$ cat config.mk
export PLATFORM = ihp-sg13g2
export DESIGN_NAME = spin_sample_sequencer
export DESIGN_NICKNAME = d
export VERILOG_FILES = /design/src/rtl/spin_sample_sequencer.sv
export SDC_FILE = /design/constraint.sdc
export NUM_CORES = 1
export LEC_CHECK = 0
export BUFFER_PORTS_ARGS = -buffer_cell sg13g2_buf_4
export CELL_PAD_IN_SITES_DETAIL_PLACEMENT = 0
export CELL_PAD_IN_SITES_GLOBAL_PLACEMENT = 1
export CORE_ASPECT_RATIO = 1.5
export CORE_MARGIN = 22
export CORE_UTILIZATION = 39
export CTS_CLUSTER_DIAMETER = 120
export CTS_CLUSTER_SIZE = 5
export DETAILED_ROUTE_END_ITERATION = 8
export GPL_TIMING_DRIVEN = 0
export PLACE_DENSITY = 0.87
export RECOVER_POWER = 100
export SYNTH_ARGS = -nofsm -noshare
export SYNTH_HDL_FRONTEND = slang
export SYNTH_SLANG_ARGS = --single-unit
$ cat constraint.sdc
create_clock -name clk -period 1.25 [get_ports clk]
set_clock_uncertainty 0.05 [all_clocks]
set_input_delay 0.0625 -clock clk [delete_from_list [all_inputs] [get_ports clk]]
set_output_delay 0.0625 -clock clk [all_outputs]
set_load 0.01 [all_outputs]
$ cat src/rtl/spin_sample_sequencer.sv
// Seven-sample spin capture sequencer for the COBI majority-vote datapath.
// Captures SPIN_IN seven times SAMPLE_GAP cycles apart, then latches the external vote.
module spin_sample_sequencer #(
  parameter int unsigned CORE_SIZE  = 64,
  parameter int unsigned SAMPLE_GAP = 4
) (
  input  logic                   clk,
  input  logic                   rst_n,
  input  logic                   start,
  input  logic                   abort,
  input  logic [CORE_SIZE-1:0]   spin_in,
  output logic [CORE_SIZE*7-1:0] sample_bus,
  input  logic [CORE_SIZE-1:0]   maj_spin,
  output logic [CORE_SIZE-1:0]   spin_out,
  output logic                   busy,
  output logic                   done
);

  localparam int unsigned NSMP  = 7;
  localparam int unsigned GAP_W = 8;
  localparam int unsigned IDX_W = 3;

  localparam logic [GAP_W-1:0] GAP_LOAD = GAP_W'(SAMPLE_GAP - 1);
  localparam logic [IDX_W-1:0] IDX_LAST = IDX_W'(NSMP - 1);

  localparam logic [1:0] ST_IDLE    = 2'd0;
  localparam logic [1:0] ST_GAP     = 2'd1;
  localparam logic [1:0] ST_RESOLVE = 2'd2;

  // Spin i, sample k lives at buf_q[i][k], i.e. flat bit i*7+k.
  logic [CORE_SIZE-1:0][NSMP-1:0] buf_q, buf_nxt;
  logic [1:0]                     state, state_nxt;
  logic [GAP_W-1:0]               gap_cnt, gap_nxt;
  logic [IDX_W-1:0]               smp_idx, idx_nxt;
  logic [CORE_SIZE-1:0]           out_nxt;
  logic                           busy_nxt, done_nxt;

  always_ff @(posedge clk or negedge rst_n) begin
    if (!rst_n) begin
      state    <= ST_IDLE;
      buf_q    <= '0;
      gap_cnt  <= '0;
      smp_idx  <= '0;
      spin_out <= '0;
      busy     <= 1'b0;
      done     <= 1'b0;
    end else begin
      state    <= state_nxt;
      buf_q    <= buf_nxt;
      gap_cnt  <= gap_nxt;
      smp_idx  <= idx_nxt;
      spin_out <= out_nxt;
      busy     <= busy_nxt;
      done     <= done_nxt;
    end
  end

  always_comb begin
    state_nxt = state;
    buf_nxt   = buf_q;
    gap_nxt   = gap_cnt;
    idx_nxt   = smp_idx;
    out_nxt   = spin_out;
    done_nxt  = 1'b0;

    case (state)
      ST_IDLE: begin
        if (start) begin
          buf_nxt   = '0;
          gap_nxt   = GAP_LOAD;
          idx_nxt   = '0;
          state_nxt = ST_GAP;
        end
      end
      ST_GAP: begin
        // Abort wins over a capture due on the same edge.
        if (abort) begin
          state_nxt = ST_IDLE;
        end else if (gap_cnt != '0) begin
          gap_nxt = gap_cnt - GAP_W'(1);
        end else begin
          for (int i = 0; i < CORE_SIZE; i++) begin
            buf_nxt[i][smp_idx] = spin_in[i];
          end
          if (smp_idx == IDX_LAST) begin
            state_nxt = ST_RESOLVE;
          end else begin
            idx_nxt = smp_idx + IDX_W'(1);
            gap_nxt = GAP_LOAD;
          end
        end
      end
      ST_RESOLVE: begin
        state_nxt = ST_IDLE;
        if (!abort) begin
          out_nxt  = maj_spin;
          done_nxt = 1'b1;
        end
      end
      default: state_nxt = ST_IDLE;
    endcase

    busy_nxt = (state_nxt != ST_IDLE);
  end

  assign sample_bus = buf_q;

endmodule

==> results of run 1 <==
[per-stage QoR]
| stage | cells | utilization [%] | setup WS, ns | setup TNS [ns] |
|---|---|---|---|---|
| 2_1_floorplan | 2187 | - | -0.129 | -43.21 |
| 3_3_place_gp | 2767 | 46.8 | -2.69 | -1304.71 |
| 3_5_place_dp | 3059 | 48.7 | -1.52 | -619.24 |
| 4_1_cts | 3419 | 62.1 | -0.433 | -146.47 |
| 5_1_grt | 3488 | 62.1 | -0.585 | -209.18 |
| 6_report | 3488 | 62.1 | -0.517 | -160.38 |
[Yosys cell counts]
library cell  count
dfrbpq_1        527
buf_1           120
a22oi_1           4
a21o_2            4
a21oi_1          10
nor4_1          132
nor3_2            1
or2_1             1
nor3_1            4
nand2_1          68
nand3_1           4
nor4_2            1
nor2_1           73
and2_1            5
nor2b_1           4
buf_8            14
buf_2            96
or3_1             1
inv_1           267
buf_16           40
a21oi_2           2
nand4_1         258
a21o_1          130
and3_1            1
mux2_1          131
nand3b_1          1
nand2b_1          5
or4_1             3
buf_4            16
o21ai_1         261
a221oi_1          3
[area by class of cell]
cell class / count / share of cell area (%)
Clock buffer: 130 / 8.50
Buffer: 254 / 7.18
Sequential cell: 527 / 37.4
Inverter: 267 / 2.10
Timing Repair Buffer: 1203 / 26.2
Multi-Input combinational cell: 1107 / 18.7
[registers in the layout, summed over array words and instances, names as in the netlist]
name	cells
sample_bus	448
spin_out	64
gap_cnt	8
smp_idx	3
state	2
busy	1
done	1
[what timing repair did]
| action | in CTS | in global routing |
|---|---|---|
| pin swaps | 164 | 95 |
| gates resized for setup | 702 | 311 |
| hold buffers | 129 | 0 |
| setup endpoints to repair | 645 | 518 |
| setup buffers | 122 | 104 |
| endpoints found under the hold margin | 403 | 0 |
[power by group through the flow]
stage	clock, mW	combinational, mW	sequential, mW
after floorplan	0	3.23	23.8
after detailed placement	0	6.48	23.7
after global placement	0	5.47	23.9
after CTS	21.1	9.59	23.6
after global routing	21.9	11.5	23.6
final	21.3	11.0	23.6
[how the worst max path moves through the flow]
stage / start / endpoint / slack (ns) / depth (start not counted)
5_1_grt: state[1]$_DFF_PN0_ / gap_cnt[4]$_DFFE_PN0P_ / -0.58 / 19
2_1_floorplan: gap_cnt[3]$_DFFE_PN0P_ / sample_bus[104]$_DFFE_PN0P_ / -0.13 / 8
6_report: state[1]$_DFF_PN0_ / gap_cnt[4]$_DFFE_PN0P_ / -0.52 / 19
4_1_cts: gap_cnt[0]$_DFFE_PN0P_ / sample_bus[335]$_DFFE_PN0P_ / -0.43 / 10
3_5_place_dp: state[0]$_DFF_PN0_ / sample_bus[337]$_DFFE_PN0P_ / -1.52 / 11
3_3_place_gp: rst_n / sample_bus[424]$_DFFE_PN0P_ / -2.69 / 1
[metal layers]
metal | vias up | wire (um) | global-route usage [%]
Metal1 | 10673 | - | -
Metal2 | 11950 | 80000 | 34.0
Metal3 | 1207 | 67900 | 20.4
Metal4 | 24 | 11900 | 1.68
Metal5 | - | 121 | 0
[kinds of logic after synthesis]
group / count (synthesis) / synth area share, %
AND/OR/NAND/NOR: 562 / 12.8
multiplexers: 131 / 5.45
AO/OA/AOI/OAI: 414 / 9.81
buffers and inverters: 553 / 12.8
flip-flops: 527 / 59.1
[critical path: cells and delay by family (launching register included)]
kind,cells,cell delay (ns)
buffers and inverters,15,1.17
and+or+nand+nor,2,0.16
AOI/OAI and AO/OA,2,0.10
DFF,1,0.18
[placed cells by master (no fill, tap or decap), types with 5 or more instances in the layout]
| cell | n |
|---|---|
| inv_1 | 266 |
| and2_1 | 5 |
| dfrbpq_1 | 521 |
| buf_16 | 341 |
| a21o_1 | 130 |
| nand2_2 | 13 |
| mux2_1 | 131 |
| nand2_1 | 55 |
| dlygate4sd3_1 | 129 |
| nand4_1 | 258 |
| nor4_2 | 53 |
| buf_8 | 111 |
| nor2_1 | 72 |
| buf_4 | 108 |
| nor4_1 | 80 |
| a21oi_2 | 5 |
| dfrbpq_2 | 6 |
| a21oi_1 | 7 |
| dlygate4sd2_1 | 67 |
| buf_2 | 96 |
| o21ai_1 | 261 |
| buf_1 | 735 |
==> summary.txt, run 1 <==
Outcome
  • Status: finished, violations left
  • Failing checks: max-fanout violations, negative setup slack

Clock network
  • Clock Latency Late Sink: 0.35 ns
  • Clock-pin transition on the worst setup and hold timing paths: 0.02 ns
  • Root Driver: buf_16
  • TritonCTS clock tree: built
  • CTS Buf Count: 123
  • H-tree levels: 4
  • CTS max path bufs: 3
  • Clock Sink Count: 527

Power and ir drop
  • Reg power frac: 42.2%
  • Peak supply drop: 44.2 mV
  • Tot Pwr: 55.9 mW
  • Part of the power in the clock network: 38.0%
  • Psw: 11.6 mW
  • Leak: 3500 nW
  • PD cells: 809 nW/um^2
  • Internal power: 44.3 mW
  • Sw Ratio: 20.8%
  • Combinational fraction of design power: 19.8%

Synthesis
  • Synthesized area: 43600 um^2
  • Synth Area per Inst: 20.0 um^2
  • Synth area leader: dfrbpq_1
  • Sequential area share after synthesis: 59.1%
  • Synthesized flop and latch total: 527
  • Yosys top cell area share: 59.1%
  • Post-Syn Nets: 2319
  • Synth Warn #: 1
  • Unique cell type count in the Yosys netlist: 31
  • Synth area leaders: dfrbpq_1 59%, nand4_1 6.4%, mux2_1 5.4%
  • Gate Count Post-Synth: 2187

Cells and area
  • Final net count: 3615
  • Number of diodes: 0
  • # fillers: 4893
  • Area grow syn2layout: 58.4%
  • Final instance area: 69100 um^2
  • Area of the multi-input gates: 12900 um^2
  • Share of post-route cells with drive strength above 1: 21.3%
  • Sequential cell area: 25800 um^2

Route
  • Routed wire length: 160000 um
  • Initial drt markers: 2037
  • Vias: 23854
  • Residual DRC: 0
  • Final ANT Viol Nets: 0
  • Vias per cell: 6.84
  • Routed len/inst: 45.8 um
  • Initial DRT Pass Iterations: 5

Hold path
  • Worst Hold Class: in2reg
  • HP Start: abort
  • Min-Delay Endpoint: smp_idx[1]$_DFFE_PN0P_
  • Hold-critical path depth: 5

Floorplan
  • Core Area: 111000 um^2
  • # rows: 108
  • Chip height: 454 um
  • DIE WIDTH: 317 um
  • Die area: 144000 um^2
  • Tap Cells: 0
  • Starting density of the core: 39.2%
  • Number of I/O pins: 646

Global routing
  • First-pass GRT wire length: 216000 um
  • Gr ovfl total: 0
  • Pin count of the biggest net entering global routing: 17
  • Initial antenna violation count: 2
  • Number of global-route vias before repair: 22968
  • GRT Util Overall: 13.6%

Placed design
  • RePlAce Congestion: 0.633
  • Area after DPL: 54200 um^2
  • PortBufs: 580
  • HPWL Detailed: 115000 um

STA
  • RSZ-0062 raised after global routing: true
  • Final Hold Fails: 0
  • Final Slew Violations: 0
  • Final worst setup slack: -0.517 ns
  • Max-fanout violation count: 1
  • Slew @ Worst Pin: 0.448 ns
  • Final hold slack: 0.174 ns
  • Fin crit share: 141%
  • Fin crit period: 1.77 ns
  • Fmax: 566 MHz
  • Relative slew slack: 82.1%
  • Final setup vio count: 644

Worst setup path
  • Kind of critical path: reg2reg
  • Critical path data required time: 1.42 ns
  • Crit path max fanout: 2
  • Reg-to-reg slack, setup: -0.52 ns
  • Critical Path, Cell by Cell: nand2b_2 -> buf_1 -> buf_1 -> buf_1 -> buf_2 -> buf_1 -> buf_1 -> buf_1 -> buf_1 -> buf_1 -> buf_1 -> buf_1 -> buf_1 -> buf_1 -> buf_1 -> buf_1 -> a21oi_2 -> nor2_1 -> a22oi_1
  • Depth of the most critical reg-to-reg path: 19
  • RR Endpoint: gap_cnt[4]$_DFFE_PN0P_
  • Crit path largest cell delay: 0.18 ns
  • Startpoint types: flip-flop
  • Crit path DAT: 1.93 ns
  • Critical-path top delay cell: dfrbpq_2
  • Most frequent CP cell: buf_1
  • Worst r2r src: state[1]$_DFF_PN0_
  • Type of destination of the critical path: flip-flop

Run
  • Max-cap violation count: 0
Note: power is estimated with default switching activity, not from simulation.
==> run 2: changes to the inputs <==
clock period = 1.6 ns   (was 1.25 ns; I/O delays follow)
==> run 2 against run 1 <==
  * The run still ends with max-fanout violations, negative setup slack unresolved
  * Maximum frequency is 2.6% higher
  * Sequential power is 22% lower
  * Cell count down 1.9%
  * Register-to-register slack better by 0.39 ns
  * Clock-buffer cell count stayed put
  * Via count shrank 0.27%
  * Core utilization is 3.7 points lower
  * Critical path type unchanged
==> summary.txt, run 2 (synthesis results as in run 1) <==
Outcome
  • Status: finished, violations left
  • Failing checks: max-fanout violations, negative setup slack

STA
  • Final Hold Fails: 0
  • Fmax: 580 MHz
  • Final Slew Violations: 0
  • Final worst setup slack: -0.123 ns
  • Relative slew slack: 87.5%
  • Final setup vio count: 277
  • Slew @ Worst Pin: 0.313 ns
  • Fin crit share: 108%
  • RSZ-0062 raised after global routing: true
  • Max-fanout violation count: 2
  • Fin crit period: 1.72 ns

Route
  • Vias: 23790
  • Vias per cell: 6.95
  • Routed len/inst: 46.2 um
  • Initial DRT Pass Iterations: 5
  • Routed wire length: 158000 um
  • Final ANT Viol Nets: 0
  • Residual DRC: 0
  • Initial drt markers: 1878

Floorplan
  • Starting density of the core: 39.2%
  • Number of I/O pins: 646
  • DIE WIDTH: 317 um
  • Core Area: 111000 um^2
  • Die area: 144000 um^2
  • # rows: 108
  • Chip height: 454 um
  • Tap Cells: 0

Worst setup path
  • Type of destination of the critical path: flip-flop
  • Crit path DAT: 1.90 ns
  • Kind of critical path: reg2reg
  • Critical path data required time: 1.77 ns
  • Startpoint types: flip-flop
  • Crit path max fanout: 8

Cells and area
  • Final instance area: 65000 um^2
  • Number of flip-flops under the largest register name: 448
  • Area grow syn2layout: 48.8%
  • Commonest non-fill, non-tap cells in the layout: 742 x buf_1, 518 x dfrbpq_1, 267 x inv_1
  • Share of post-route cells with drive strength above 1: 18.8%
  • Final Util: 58.4%
  • Final net count: 3549
  • Commonest non-fill, non-tap cell in the layout: buf_1
  • # fillers: 5311

Global routing
  • GRT Util Overall: 13.5%
  • First-pass GRT wire length: 214000 um
  • Initial antenna violation count: 3
  • Gr ovfl total: 0
  • Number of global-route vias before repair: 22771
  • Pin count of the biggest net entering global routing: 17

Power and ir drop
  • Leak: 3610 nW
  • Combinational fraction of design power: 16.7%
  • Tot Pwr: 42.2 mW
  • PD cells: 649 nW/um^2
  • Peak supply drop: 13.1 mV
  • Part of the power in the clock network: 39.5%
  • Reg power frac: 43.8%
  • Psw: 8.83 mW
  • Sw Ratio: 20.9%
  • Internal power: 33.3 mW

Placed design
  • PortBufs: 580
  • HPWL Detailed: 116000 um
  • Area after DPL: 54200 um^2
  • RePlAce Congestion: 0.645

Clock network
  • Clock-pin transition on the worst setup and hold timing paths: 0.02 ns
  • Root Driver: buf_16
  • CTS max path bufs: 3
  • Clock Latency Late Sink: 0.35 ns
  • H-tree levels: 4
  • CTS Buf Count: 123
  • Clock Sink Count: 527
  • TritonCTS clock tree: built

Hold path
  • Worst Hold Class: in2reg

Run
  • Max-cap violation count: 0
run 2: repair_timing:
item                                   4_1_cts  5_1_grt
endpoints found under the hold margin      359        0
hold buffers                               129        0
setup endpoints to repair                  492      470
pin swaps                                   41       96
setup buffers                               58       61
gates resized for setup                    369      240
run 2: layout make-up:
cell class / instances / area [um^2] / share of cell area (%)
repair buffers: 1121 / 14500 / 22.3
clock buffers: 130 / 5880 / 9.04
flip-flops and latches: 527 / 25800 / 39.8
plain buffers: 270 / 4520 / 6.95
diodes: 1 / 5.44 / 0.00838
inverters: 267 / 1450 / 2.24
multi-input cells: 1107 / 12800 / 19.7
run 2: metrics by stage:
stage	setup slack [ns]	setup TNS (ns)	std cells	hold slack [ns]
floorplan	0.206	0	2187	0.127
global placement	-2.32	-1012.63	2767	0.227
detailed placement	-1.02	-311.47	3063	0.228
CTS	-0.0349	-0.520	3369	0.00848
global route	-0.216	-47.13	3423	0.0522
finish	-0.123	-11.61	3423	0.0909
run 2: routing by layer:
metal / GRT usage, % / wire, um / vias up
Metal5: 0 / 44 / -
Metal4: 1.60 / 11600 / 8
Metal3: 20.0 / 66100 / 1268
Metal2: 34.1 / 80300 / 11991
Metal1: - / - / 10523
run 2: power groups by stage:
stage / sequential (mW) / combinational, mW / clock (mW)
final: 18.4 / 7.04 / 16.7
after global routing: 18.5 / 7.37 / 17.1
after CTS: 18.4 / 6.17 / 16.5
after detailed placement: 18.5 / 5.05 / 0
after global placement: 18.7 / 4.31 / 0
after floorplan: 18.6 / 2.52 / 0
run 2: critical path: stages (launching register included):
cell and delay, ns:
dfrbpq_2 0.19, or4_1 0.25, buf_8 0.10, or4_1 0.21
o21ai_1 0.20, buf_8 0.15, buf_16 0.09, buf_8 0.08
buf_16 0.07, buf_16 0.07, mux2_1 0.16
run 2: path summary, 6_finish.rpt:
kind / startpoint / endpoint / slack [ns] / cells after the start
worst max-delay path: gap_cnt[3]$_DFFE_PN0P_ / sample_bus[83]$_DFFE_PN0P_ / -0.12 / 10
min in group asynchronous: rst_n / sample_bus[432]$_DFFE_PN0P_ / 0.40 / 3
worst max register to register: gap_cnt[3]$_DFFE_PN0P_ / sample_bus[83]$_DFFE_PN0P_ / -0.12 / 10
max in group asynchronous: rst_n / spin_out[32]$_DFFE_PN0P_ / 0.26 / 6
worst min register to register: sample_bus[401]$_DFFE_PN0P_ / sample_bus[401]$_DFFE_PN0P_ / 0.24 / 2
worst min-delay path: abort / state[1]$_DFF_PN0_ / 0.09 / 4
